<file path="src/rtl/menu_pkg.sv">
// Shared types and default timing for the menu button conditioner.
package menu_pkg;

  // Per-channel auto-repeat state.
  typedef enum logic [1:0] {
    StIdle,
    StDelay,
    StRepeat
  } btn_state_e;

  // Default timings in clock cycles.
  localparam int unsigned DefDebounceCycles     = 650000;
  localparam int unsigned DefRepeatDelayCycles  = 32500000;
  localparam int unsigned DefRepeatPeriodCycles = 9750000;

endpackage

</file>
<file path="src/rtl/button_channel.sv">
// One pushbutton channel: 2-flop synchronizer, debouncer and auto-repeat FSM.
// pulse_o is combinational from channel state; the parent registers it.
module button_channel
  import menu_pkg::*;
#(
  parameter int unsigned DEBOUNCE_CYCLES      = DefDebounceCycles,
  parameter int unsigned REPEAT_DELAY_CYCLES  = DefRepeatDelayCycles,
  parameter int unsigned REPEAT_PERIOD_CYCLES = DefRepeatPeriodCycles
) (
  input  logic clk_i,
  input  logic rst_ni,
  input  logic raw_i,
  input  logic repeat_en_i,
  output logic pulse_o,
  output logic level_o
);

  localparam int unsigned CntW     = $clog2(DEBOUNCE_CYCLES + 1);
  localparam int unsigned TimerMax = (REPEAT_DELAY_CYCLES > REPEAT_PERIOD_CYCLES) ?
                                     REPEAT_DELAY_CYCLES : REPEAT_PERIOD_CYCLES;
  localparam int unsigned TimerW   = $clog2(TimerMax + 1);

  logic [1:0]        sync_q;
  logic [CntW-1:0]   cnt_q;
  logic              level_q;
  btn_state_e        state_q;
  logic [TimerW-1:0] timer_q;

  logic mismatch, toggle, rise, fall, rep_due;

  // Debounce decode and pulse generation; a fall wins over a coincident repeat.
  always_comb begin
    mismatch = sync_q[1] ^ level_q;
    toggle   = mismatch && (cnt_q == CntW'(DEBOUNCE_CYCLES - 1));
    rise     = toggle && !level_q;
    fall     = toggle && level_q;
    rep_due  = 1'b0;
    unique case (state_q)
      StDelay:  rep_due = repeat_en_i && (timer_q == TimerW'(REPEAT_DELAY_CYCLES - 1));
      StRepeat: rep_due = repeat_en_i && (timer_q == TimerW'(REPEAT_PERIOD_CYCLES - 1));
      default:  rep_due = 1'b0;
    endcase
    pulse_o = rise || (rep_due && !fall);
  end

  // Synchronizer and debounced level; the counter only runs on consecutive mismatches.
  always_ff @(posedge clk_i or negedge rst_ni) begin
    if (!rst_ni) begin
      sync_q  <= '0;
      cnt_q   <= '0;
      level_q <= 1'b0;
    end else begin
      sync_q <= {sync_q[0], raw_i};
      if (!mismatch || toggle) begin
        cnt_q <= '0;
      end else begin
        cnt_q <= cnt_q + CntW'(1);
      end
      if (toggle) begin
        level_q <= ~level_q;
      end
    end
  end

  // Auto-repeat FSM; disabling repeat parks in StDelay with the timer cleared.
  always_ff @(posedge clk_i or negedge rst_ni) begin
    if (!rst_ni) begin
      state_q <= StIdle;
      timer_q <= '0;
    end else begin
      unique case (state_q)
        StIdle: begin
          if (rise) begin
            state_q <= StDelay;
            timer_q <= '0;
          end
        end
        StDelay: begin
          if (fall) begin
            state_q <= StIdle;
            timer_q <= '0;
          end else if (!repeat_en_i) begin
            timer_q <= '0;
          end else if (rep_due) begin
            state_q <= StRepeat;
            timer_q <= '0;
          end else begin
            timer_q <= timer_q + TimerW'(1);
          end
        end
        StRepeat: begin
          if (fall) begin
            state_q <= StIdle;
            timer_q <= '0;
          end else if (!repeat_en_i) begin
            state_q <= StDelay;
            timer_q <= '0;
          end else if (rep_due) begin
            timer_q <= '0;
          end else begin
            timer_q <= timer_q + TimerW'(1);
          end
        end
        default: begin
          state_q <= StIdle;
          timer_q <= '0;
        end
      endcase
    end
  end

  assign level_o = level_q;

endmodule

</file>
<file path="src/rtl/menu_button_conditioner.sv">
// Up/down menu button conditioner: two debounced channels with auto-repeat,
// coincident pulses dropped, step pulses registered.
module menu_button_conditioner
  import menu_pkg::*;
#(
  parameter int unsigned DEBOUNCE_CYCLES      = DefDebounceCycles,
  parameter int unsigned REPEAT_DELAY_CYCLES  = DefRepeatDelayCycles,
  parameter int unsigned REPEAT_PERIOD_CYCLES = DefRepeatPeriodCycles
) (
  input  logic clk_in,
  input  logic rst_n_in,
  input  logic raw_up_in,
  input  logic raw_down_in,
  input  logic repeat_en_in,
  output logic btn_up,
  output logic btn_down,
  output logic up_held,
  output logic down_held
);

  logic up_pulse, down_pulse;
  logic btn_up_q, btn_down_q;

  button_channel #(
    .DEBOUNCE_CYCLES     (DEBOUNCE_CYCLES),
    .REPEAT_DELAY_CYCLES (REPEAT_DELAY_CYCLES),
    .REPEAT_PERIOD_CYCLES(REPEAT_PERIOD_CYCLES)
  ) u_up (
    .clk_i      (clk_in),
    .rst_ni     (rst_n_in),
    .raw_i      (raw_up_in),
    .repeat_en_i(repeat_en_in),
    .pulse_o    (up_pulse),
    .level_o    (up_held)
  );

  button_channel #(
    .DEBOUNCE_CYCLES     (DEBOUNCE_CYCLES),
    .REPEAT_DELAY_CYCLES (REPEAT_DELAY_CYCLES),
    .REPEAT_PERIOD_CYCLES(REPEAT_PERIOD_CYCLES)
  ) u_down (
    .clk_i      (clk_in),
    .rst_ni     (rst_n_in),
    .raw_i      (raw_down_in),
    .repeat_en_i(repeat_en_in),
    .pulse_o    (down_pulse),
    .level_o    (down_held)
  );

  // Register step pulses; simultaneous up and down are ambiguous, so both are dropped.
  always_ff @(posedge clk_in or negedge rst_n_in) begin
    if (!rst_n_in) begin
      btn_up_q   <= 1'b0;
      btn_down_q <= 1'b0;
    end else begin
      btn_up_q   <= up_pulse & ~down_pulse;
      btn_down_q <= down_pulse & ~up_pulse;
    end
  end

  assign btn_up   = btn_up_q;
  assign btn_down = btn_down_q;

endmodule

</file>
<file path="config.mk">
export PLATFORM = ihp-sg13g2
export DESIGN_NAME = menu_button_conditioner
export DESIGN_NICKNAME = d
export VERILOG_FILES = /design/src/rtl/menu_pkg.sv /design/src/rtl/button_channel.sv /design/src/rtl/menu_button_conditioner.sv
export SDC_FILE = /design/constraint.sdc
export NUM_CORES = 1
export LEC_CHECK = 0
export BUFFER_PORTS_ARGS = -buffer_cell sg13g2_buf_2
export CORE_ASPECT_RATIO = 1.25
export CORE_MARGIN = 35
export CORE_UTILIZATION = 50
export CTS_BUF_LIST = sg13g2_buf_4 sg13g2_buf_8
export CTS_CLUSTER_SIZE = 6
export DETAILED_ROUTE_END_ITERATION = 8
export PLACE_DENSITY = 0.73
export SETUP_SLACK_MARGIN = 0.3
export SLEW_MARGIN = 40
export SYNTH_ARGS = -nofsm -noshare
export SYNTH_HDL_FRONTEND = slang
export SYNTH_SLANG_ARGS = --single-unit
</file>
<file path="constraint.sdc">
create_clock -name clk_in -period 1.82 [get_ports clk_in]
set_input_delay 0.364 -clock clk_in [delete_from_list [all_inputs] [get_ports clk_in]]
set_output_delay 0.364 -clock clk_in [all_outputs]
set_load 0.02 [all_outputs]
</file>
# Word-level counts from Yosys, hierarchy flattened

Cells that the tools add are included.

Word-level logic and storage cells: 97
Input port bits: 5
Flip-flop bits (word level): 102

Reduce and logical (&&, ||, !) cells: 28
Equality and inequality tests: 18
Bitwise gates (word level): 8
$add $sub $neg: 4
Multiplexer cells: 27

Operator list:

| cell                                                                     | count |
|---|---|
| 25-bit two-way mux                                                       | 8 |
| 25-bit case mux with 2 select lines                                      | 2 |
| 25-bit by 1-bit adder with 25-bit output (second input constant)         | 2 |
| 25-bit by 24-bit == test with 1-bit output (second input constant)       | 2 |
| 25-bit == test (second input constant)                                   | 2 |
| 20-bit by 1-bit adder with 20-bit output (second input constant)         | 2 |
| 20-bit == test (second input constant)                                   | 2 |
| 20-bit two-way mux                                                       | 2 |
| 2-bit two-way mux                                                        | 11 |
| 1-bit logical AND                                                        | 12 |
| 3-bit by 2-bit inequality test with 1-bit output (second input constant) | 4 |
| 2-bit case mux with 3 select lines                                       | 2 |
| 4-bit AND reduction                                                      | 2 |
| 1-bit zero test                                                          | 6 |
| 3-bit by 1-bit inequality test with 1-bit output (second input constant) | 2 |
| 2-bit by 1-bit == test with 1-bit output (second input constant)         | 2 |
| 2-bit == test (second input constant)                                    | 2 |
| 2-bit zero test                                                          | 2 |
| 1-bit logical OR                                                         | 4 |
| 2-bit by 1-bit inequality test with 1-bit output (second input constant) | 2 |
| 1-bit inverter                                                           | 4 |
| 1-bit case mux with 2 select lines                                       | 2 |
| 2-bit OR reduction                                                       | 2 |
| 1-bit AND                                                                | 2 |
| 1-bit bitwise XOR                                                        | 2 |

# Depth between registers and ports, before layout

Gate-level depths: netlist (run 1).

Depth in word-level cells: 8
Gate-level depth with buffers: 11
Mapped depth without buffers: 6

# Modules after synthesis

From an unflattened synthesis (run 1), not the netlist that was laid out.

Cell total of the unflattened synthesis: 604
Area total of the unflattened synthesis: 10037.0 um^2

By module, submodules not included:

| module                  | area an instance (um^2) | cells each | times used |
|---|---|---|---|
| button_channel          | 4960.4                  | 300        | 2 |
| menu_button_conditioner | 116.1                   | 4          | 1 |

# Worst setup path after synthesis (run 1)

OpenSTA, ideal clock, no wires.

Path type: flip-flop to flip-flop
From: reg u_up.cnt_q[0]
To: reg u_up.timer_q[17]
Stages on the path, launching flop included: 12
Arrival time: 1.295 ns
Path slack: 0.409 ns
Library setup time: 0.116 ns
Clock period less this slack: 1.411 ns
Path through: dfrbpq_1 > buf_8 > and4_1 > buf_8 > nand4_1 > buf_4 > or4_1 > buf_4 > buf_8 > a21oi_1 > xor2_1 > and2_1

Cells in the longest elaborated chain, start to end: 5

RTL lines:

| element                             | line                  | text |
|---|---|---|
| start: declaration                  | button_channel.sv:24  | `logic [CntW-1:0] cnt_q;` |
| start signal: assignment            | button_channel.sv:57  | `cnt_q <= cnt_q + CntW'(1);` |
| 20-bit == test (*)                  | button_channel.sv:34  | `toggle = mismatch && (cnt_q == CntW'(DEBOUNCE_CYCLES - 1));` |
| 1-bit logical AND (*)               | button_channel.sv:34  |  |
| 1-bit logical AND                   | button_channel.sv:36  | `fall = toggle && level_q;` |
| 25-bit two-way mux                  | button_channel.sv:92  | `if (fall) begin` |
| 25-bit case mux with 2 select lines | button_channel.sv:71  | `unique case (state_q)` |
| end signal: assignment              | button_channel.sv:88  | `timer_q <= timer_q + TimerW'(1);` |
| end signal: assignment              | button_channel.sv:101 | `timer_q <= timer_q + TimerW'(1);` |
| end: declaration                    | button_channel.sv:27  | `logic [TimerW-1:0] timer_q;` |

Mark *: on every way between the ends. The rest lies on a longest branch, timed or not.
A chain may end at the register's enable or synchronous reset.

# Final worst setup path (run 1)

From: reg u_up.cnt_q[3]
To: reg u_up.timer_q[1]

The elaborated chain is that of the path after synthesis.

==> flow_summary.json, run 1 <==
{
  "finClkSkew_ns": 0.00861,
  "mostFrequentLayoutCells": "dfrbpq_1, nor2_1, buf_1",
  "ant_nets": 0,
  "cp-end-kind": "register",
  "post-route-min-period_ns": 1.46,
  "drtIter0Drc": 274,
  "yosysWarnings": 1,
  "critical_path_class": "reg -> reg",
  "initial_core_util_pct": 51.4,
  "avgViaCountPerCell": 6.61,
  "die_area_sq_um": 46700,
  "dp_hpwl_um": 12900,
  "path_cells": "and4_2, nand4_1, buf_2, buf_2, nor4_2, nand2b_2, o21ai_1, a21o_1",
  "clk_pin_slew_ns": 0.03,
  "tapCellCount": 0,
  "relSlewSlack_pct": 90.3,
  "diodes": 0,
  "synth_cell_types": 36,
  "finalNetCount": 742,
  "leakage_nw": 622,
  "cts_inserted_buffers": 17,
  "grt_usage_pct": 5.18,
  "synth_nets": 666,
  "r2r_start": "u_up.cnt_q[3]",
  "nFillCells": 1142,
  "final_common_cell": "dfrbpq_1",
  "crit_path_start": "u_up.cnt_q[3]",
  "multiInputGateArea_sq_um": 4940,
  "finalHoldViolCount": 0,
  "p_per_area_nw_per_um2": 392,
  "synth_cells": 661,
  "period_share_pct": 80.1,
  "clock-sinks": 102,
  "min_path_type": "reg -> reg",
  "syn_avg_cell_area_sq_um": 16.1,
  "regArea_sq_um": 5010,
  "place_inst": 678,
  "cpMostUsedCell": "buf_2",
  "io_pins": 9,
  "drv_fanout": 1,
  "fin_cells": 745,
  "synth.cell_area_sq_um": 10600,
  "crit_end": "u_up.timer_q[1]",
  "r2r_slack_ns": 0.36,
  "cp.depth": 8,
  "tightest_slew_ns": 0.243,
  "path_buf_inv": 2,
  "clk_latency_ns": 0.24,
  "htreeDepth": 4,
  "die-height_um": 233,
  "critPathMaxStageDelay_ns": 0.23,
  "fp-row-count": 42,
  "ys_seq_elements": 102,
  "finalMaxSlewViolations": 0,
  "holdWs_ns": 0.193,
  "grt_max_degree": 17,
  "violations": "fanout limit",
  "setup_viol": 0,
  "port_buffers": 8,
  "drive_gt1_share_pct": 11.5,
  "grt_pass1_wl_um": 29100,
  "globalRouteOverflowTotal": 0,
  "die-width_um": 200,
  "worst_r2r_endpoint": "u_up.timer_q[1]",
  "r2r_cells": 8,
  "crit_fanout": 5,
  "worst_path_max_delay_cell": "and4_2",
  "rsz0062_at_grt": "true",
  "dr.pass1.iters": 4,
  "syn_to_final_growth_pct": 7.51,
  "wl_per_cell_um": 24.0,
  "cpLargestDelayFamily": "simple AND/OR/NAND/NOR gates",
  "vias": 4928,
  "antenna_found_initial": 0,
  "vdd_ir_drop_max_uv": 4820,
  "startpoint_type": "register",
  "worstPathArrival_ns": 1.57,
  "finalWeightedCongestion": 0.467,
  "root_buffer": "buf_8",
  "crit_required_ns": 1.94,
  "max_freq_ghz": 0.686,
  "clockBufferDepth": 2,
  "core_area_sq_um": 20700,
  "ys_seq_area_share_pct": 47.0,
  "drc": 0,
  "cts_tree": "built",
  "wirelength_um": 17900,
  "ys.flop_type": "dfrbpq_1",
  "grt_pass1_vias": 4789,
  "cap_violations": 0,
  "timing.setup.tns_ns": 0,
  "status": "complete, but fails checks"
}
[synthesized netlist by cell type, drive strengths merged, types with 22 or more instances]
master,count,area [sq um]
and2,31,281
dfrbpq,102,5000
nand4,45,490
nand2,46,337
xnor2,22,319
inv,34,185
nand3,45,408
a21oi,26,236
xor2,40,581
buf,45,575
nor2,85,631
[sequential cells by signal, indices dropped and copies added, names as in the netlist, 2 cells and up]
| signal | flops |
|---|---|
| u_down.cnt_q | 20 |
| u_up.timer_q | 25 |
| u_down.sync_q | 2 |
| u_up.cnt_q | 20 |
| u_up.state_q | 2 |
| u_up.sync_q | 2 |
| u_down.state_q | 2 |
| u_down.timer_q | 25 |
[layer usage]
layer	up-vias	wire length, um	GRT usage (%)
Metal1	2506	-	-
Metal2	2258	10300	14.1
Metal3	164	6690	7.15
Metal4	0	921	0.158
Metal5	-	0	0
[cell type report]
cell class	instances	area share [%]
Clock inverter	10	0.477
Timing Repair Buffer	102	7.23
Clock buffer	17	3.51
Sequential cell	102	43.9
Inverter	34	1.62
Multi-Input combinational cell	480	43.3
[worst min path at each step]
stage | startpoint | to | cells past startpoint
global placement | u_down.sync_q[0] | u_down.sync_q[1] | 0
finish | u_down.sync_q[0] | u_down.sync_q[1] | 0
floorplan | u_down.sync_q[0] | u_down.sync_q[1] | 0
global route | raw_down_in | u_down.sync_q[0] | 1
detailed placement | u_down.sync_q[0] | u_down.sync_q[1] | 0
CTS | raw_down_in | u_down.sync_q[0] | 1
[what timing repair did]
item	in CTS	in global routing
hold endpoints to repair	0	0
setup buffers	9	31
hold buffers	0	0
pin swaps	6	19
resized for setup	9	25
gates cloned	0	0
setup endpoints to repair	53	66
[stage by stage]
stage / worst slack (ns) / cell area (sq um) / total power, mW / util [%]
finish: 0.363 / 11400 / 4.47 / 55.3
global route: 0.267 / 11400 / 4.60 / 55.3
global placement: 0.185 / 10500 / 3.22 / 50.9
CTS: 0.296 / 11100 / 4.50 / 53.6
floorplan: 0.409 / 10600 / 3.18 / -
detailed placement: 0.166 / 10500 / 3.23 / 50.9
[where the power goes]
part	internal, mW	switching, mW	total (mW)
registers	3.06	0.0281	3.09
logic	0.0404	0.0786	0.119
clock network	0.698	0.563	1.26
total	3.80	0.670	4.47
[kinds of logic after synthesis]
group / synth area share (%)
simple gates: 31.0
mux: 0.188
buf+inv: 7.16
xor+xnor: 8.47
compound gates: 6.16
flops: 47.0
(Power assumes the default switching activity.)
==> run 2: changes to the inputs <==
==> constraint.sdc (replaced) <==
create_clock -name clk_in -period 1.4 [get_ports clk_in]
set_input_delay 0.28 -clock clk_in [delete_from_list [all_inputs] [get_ports clk_in]]
set_output_delay 0.28 -clock clk_in [all_outputs]
set_load 0.02 [all_outputs]
==> run 2 against run 1 <==
  * The flow finishes with violations (fanout limit, setup timing)
  * Sequential cell count stayed put
  * Non-clock buffer count increased by 97
  * Clock power increased by 33%
  * Design area increased by 15%
  * First-iteration DRC count up 34%
  * Setup slack lost 0.39 ns
  * Sequential power is 30% higher
  * Critical path depth up 1
  * Global-route usage grew 0.58 points
  * Critical path type unchanged
  * Largest cell class is now multi-input combinational cells
  * Largest power group unchanged
==> flow_summary.json, run 2 (synthesized netlist as in run 1, its figures left out) <==
{
  "status": "complete, but fails checks",
  "violations": "fanout limit, setup timing",
  "grt_usage_pct": 5.76,
  "io_pins": 9,
  "layout_setup_ws_ns": -0.0290,
  "cts_inserted_buffers": 17,
  "die_area_sq_um": 46700,
  "crit_fanout": 7,
  "wirelength_um": 20100,
  "die-height_um": 233,
  "antenna_found_initial": 0,
  "globalRouteOverflowTotal": 0,
  "grt_pass1_wl_um": 32500,
  "core_area_sq_um": 20700,
  "finalNetCount": 839,
  "finalHoldViolCount": 0,
  "port_buffers": 8,
  "post-route-min-period_ns": 1.43,
  "max_freq_ghz": 0.700,
  "htreeDepth": 4,
  "drv_fanout": 1,
  "cp-end-kind": "register",
  "clk_latency_ns": 0.23,
  "wl_metal4_um": 968,
  "highest_layer": "Metal5",
  "finalMaxSlewViolations": 0,
  "ant_nets": 0,
  "finClkSkew_ns": 0.00745,
  "wl_per_cell_um": 23.7,
  "clk_pin_slew_ns": 0.03,
  "total_power_mw": 5.91,
  "drtIter0Drc": 366,
  "mostFrequentLayoutCells": "buf_1, dfrbpq_1, nor2_2",
  "fp-row-count": 42,
  "setup_viol": 19,
  "cap_violations": 0,
  "initial_core_util_pct": 51.4,
  "p_per_area_nw_per_um2": 452,
  "dp_hpwl_um": 13800,
  "route.layer.metal2.wl_um": 11600,
  "diodes": 0,
  "grt_pass1_vias": 5228,
  "startpoint_type": "register",
  "grt_max_degree": 17,
  "drc": 0,
  "vias": 5382,
  "period_share_pct": 102,
  "dr.pass1.iters": 4,
  "crit_required_ns": 1.52,
  "tapCellCount": 0,
  "root_buffer": "buf_8",
  "dp_slack_ns": -0.0430,
  "timing.setup.tns_ns": -0.394,
  "syn_to_final_growth_pct": 23.1,
  "critical_path_class": "reg -> reg",
  "worstPathArrival_ns": 1.55,
  "holdWs_ns": 0.135,
  "drive_gt1_share_pct": 26.1,
  "finalWeightedCongestion": 0.470,
  "avgViaCountPerCell": 6.35,
  "cts_tree": "built",
  "clock-sinks": 102,
  "relSlewSlack_pct": 90.1,
  "leakage_nw": 560,
  "vdd_ir_drop_max_uv": 7120,
  "tightest_slew_ns": 0.248,
  "wl_metal3_um": 7440,
  "rsz0062_at_grt": "true",
  "final_common_cell": "buf_1",
  "die-width_um": 200,
  "clockBufferDepth": 2,
  "top_regs": "u_down.timer_q: 25 flops, u_up.timer_q: 25 flops",
  "min_path_type": "in -> reg"
}
[run 2: metrics by stage]
step | util, % | instance area, sq um | instances
after floorplan | - | 10900 | 661
after global placement | 54.8 | 11300 | 747
after detailed placement | 54.8 | 11300 | 747
after CTS | 62.0 | 12800 | 831
after global routing | 63.3 | 13100 | 847
final | 63.3 | 13100 | 847
[run 2: critical path: stages, from the launching register on]
cell and delay (ns):
dfrbpq_2 0.19, and4_2 0.18, nand4_1 0.19, buf_2 0.15
or3_2 0.18, a21oi_2 0.06, a22oi_1 0.10, buf_4 0.11
buf_8 0.08, and2_1 0.07
[run 2: report_power, final]
part | internal [mW] | total [mW] | switching, mW
registers | 3.98 | 4.01 | 0.0263
clock network | 0.918 | 1.67 | 0.747
logic | 0.103 | 0.238 | 0.135
[run 2: metal layers]
layer	vias up	global-route usage [%]
Metal1	2704	-
Metal2	2478	15.9
Metal3	198	7.82
Metal4	2	0.121
Metal5	-	0
[run 2: worst paths after layout]
kind | depth (start not counted) | end | from | slack [ns]
worst max-delay path | 9 | u_up.timer_q[21] | u_up.cnt_q[8] | -0.03
worst min-delay path | 1 | u_up.sync_q[0] | raw_up_in | 0.14
worst max register to register | 9 | u_up.timer_q[21] | u_up.cnt_q[8] | -0.03
worst min register to register | 0 | u_up.sync_q[1] | u_up.sync_q[0] | 0.20
max in group asynchronous | 3 | u_down.cnt_q[7] | rst_n_in | 0.62
min in group asynchronous | 2 | u_up.sync_q[0] | rst_n_in | 0.46
[run 2: repair_timing]
item,CTS,global route
setup buffers,52,16
hold buffers,0,0
hold endpoints to repair,0,0
resized for setup,112,38
pin swaps,73,61
setup endpoints to repair,95,96
[run 2: final cells by class]
type                    instances  area [sq um]
fillers                      1000          7570
multi-input cells             480          5310
flip-flops and latches        102          5030
repair buffers                199          2070
clock buffers                  17           401
inverters                      34           185
clock inverters                15          81.6
==> run 3: changes to the inputs <==
--- a/config.mk
+++ b/config.mk
@@ -7,7 +7,6 @@
 export LEC_CHECK = 0
 export BUFFER_PORTS_ARGS = -buffer_cell sg13g2_buf_2
 export CORE_ASPECT_RATIO = 1.25
-export CORE_MARGIN = 35
 export CORE_UTILIZATION = 50
 export CTS_BUF_LIST = sg13g2_buf_4 sg13g2_buf_8
 export CTS_CLUSTER_SIZE = 6
==> run 3 against run 2 <==
  * The run still ends with fanout limit, setup timing unresolved
  * Final cell count is 2.2% higher
  * Sequential cell count stayed put
  * Combinational power is 5% higher
  * Critical endpoint is now u_down.timer_q[24]
  * Clock skew hardly changed
  * Maximum frequency is 0.24% lower
  * Highest routed layer unchanged
  * Non-clock buffer count is 19 higher
  * Routed wire length is 1.5% higher
  * Sequential share of layout area is 0.65 points lower
  * Global-route usage is 2.4 points higher
  * First-iteration DRC count is 22% higher
  * Utilization is 1.2 points higher
==> flow_summary.json, run 3 (synthesized netlist as in run 1, its figures left out) <==
{
  "status": "complete, but fails checks",
  "violations": "fanout limit, setup timing",
  "r2r_start": "u_down.cnt_q[8]",
  "dr.pass1.iters": 5,
  "placed_cell_area_sq_um": 11300,
  "holdWs_ns": 0.129,
  "leakage_nw": 551,
  "globalRouteOverflowTotal": 0,
  "tapCellCount": 0,
  "top_regs": "u_down.timer_q: 25 flops, u_up.timer_q: 25 flops",
  "cap_violations": 0,
  "min_from": "raw_up_in",
  "finalNetCount": 858,
  "crit_fanout": 6,
  "grt_usage_pct": 8.18,
  "critical_path_class": "reg -> reg",
  "cp.depth": 9,
  "setup_viol": 6,
  "finalMaxSlewViolations": 0,
  "min_delay_path_depth": 1,
  "worst_r2r_endpoint": "u_down.timer_q[24]",
  "crit_path_start": "u_down.cnt_q[8]",
  "fp-row-count": 42,
  "port_buffers": 8,
  "die_area_sq_um": 32700,
  "cts_inserted_buffers": 17,
  "antenna_found_initial": 0,
  "final_common_cell": "buf_1",
  "avgViaCountPerCell": 6.35,
  "io_pins": 9,
  "drv_fanout": 1,
  "path_buf_inv": 3,
  "r2r_cells": 9,
  "wl_per_cell_um": 23.5,
  "min_path_type": "in -> reg",
  "drc": 0,
  "path_cells": "and4_1, nand4_1, buf_4, nor4_2, or2_1, buf_2, buf_8, or4_1, nand3_1",
  "max_freq_ghz": 0.698,
  "ant_nets": 0,
  "startpoint_type": "register",
  "finClkSkew_ns": 0.00695,
  "clock-sinks": 102,
  "finalWeightedCongestion": 0.451,
  "p_per_area_nw_per_um2": 443,
  "mostFrequentLayoutCells": "buf_1, dfrbpq_1, buf_2",
  "diodes": 0,
  "cpLargestDelayFamily": "simple AND/OR/NAND/NOR gates",
  "route.layer.metal2.wl_um": 11800,
  "crit_required_ns": 1.51,
  "grt_pass1_wl_um": 31700,
  "wl_metal4_um": 1300,
  "cp-end-kind": "register",
  "post-route-min-period_ns": 1.43,
  "drive_gt1_share_pct": 28.6,
  "core_area_sq_um": 20700,
  "worst_path_max_delay_cell": "nor4_2",
  "rsz0062_at_grt": "true",
  "wirelength_um": 20400,
  "dp_hpwl_um": 13400,
  "layout_setup_ws_ns": -0.0325,
  "wl_metal3_um": 7280,
  "grt_max_degree": 17,
  "die-width_um": 165,
  "clockBufferDepth": 2,
  "initial_core_util_pct": 51.4,
  "relSlewSlack_pct": 90.1,
  "die-height_um": 198,
  "htreeDepth": 4,
  "nFillCells": 977,
  "r2r_slack_ns": -0.03,
  "vdd_ir_drop_max_uv": 8170,
  "vias": 5498,
  "cts_tree": "built",
  "root_buffer": "buf_8",
  "syn_to_final_growth_pct": 25.6,
  "worstPathArrival_ns": 1.54,
  "period_share_pct": 102,
  "design_area_sq_um": 13300,
  "finalHoldViolCount": 0,
  "grt_pass1_vias": 5195,
  "clk_pin_slew_ns": 0.04,
  "holdPathEnd": "u_up.sync_q[0]",
  "critPathMaxStageDelay_ns": 0.22,
  "tightest_slew_ns": 0.249,
  "dp_slack_ns": -0.0494,
  "clk_latency_ns": 0.23,
  "drtIter0Drc": 447
}
run 3: cell count changes in the layout (fill, tap and decap cells not counted), sizes merged:
cell | previous run | this run
buf | 216 | 235
run 3: power by group:
part           internal [mW]  total (mW)  switching, mW
registers               3.99        4.01         0.0280
clock network          0.918        1.65          0.733
logic                  0.115       0.251          0.136
total                   5.02        5.92          0.897
run 3: worst max-delay path by stage:
stage                         endpoint  slack [ns]
global placement      u_up.timer_q[19]       -0.02
detailed placement    u_up.timer_q[18]       -0.05
CTS                    u_up.timer_q[7]        0.03
floorplan             u_up.timer_q[17]        0.02
global route        u_down.timer_q[24]       -0.12
finish              u_down.timer_q[24]       -0.03
run 3: repair_timing:
item,in CTS,in global routing
pin swaps,73,67
setup buffers,55,40
hold buffers,0,0
resized for setup,96,67
endpoints found under the setup margin,95,95
run 3: final cells by class:
cell class              count  area, sq um  share of cell area [%]
repair buffers            218         2280                    17.1
flip-flops and latches    102         5040                    37.8
clock buffers              17          401                    3.01
clock inverters            15         81.6                   0.612
inverters                  34          185                    1.39
multi-input cells         480         5350                    40.1
run 3: per-layer routing:
layer,vias to the layer above,track usage [%],share of wire [%]
Metal1,2750,-,-
Metal2,2524,22.6,58
Metal3,222,11.0,36
Metal4,2,0.177,6.4
Metal5,-,0,0.074
run 3: stage by stage:
step                power [mW]  std cells  utilization, %  TNS [ns]
floorplan                 4.15        661               -         0
global placement          4.22        739            54.7    -0.271
detailed placement        4.23        739            54.7    -0.678
CTS                       5.92        826            61.6         0
global route              6.07        866            64.6     -2.69
finish                    5.92        866            64.6    -0.112
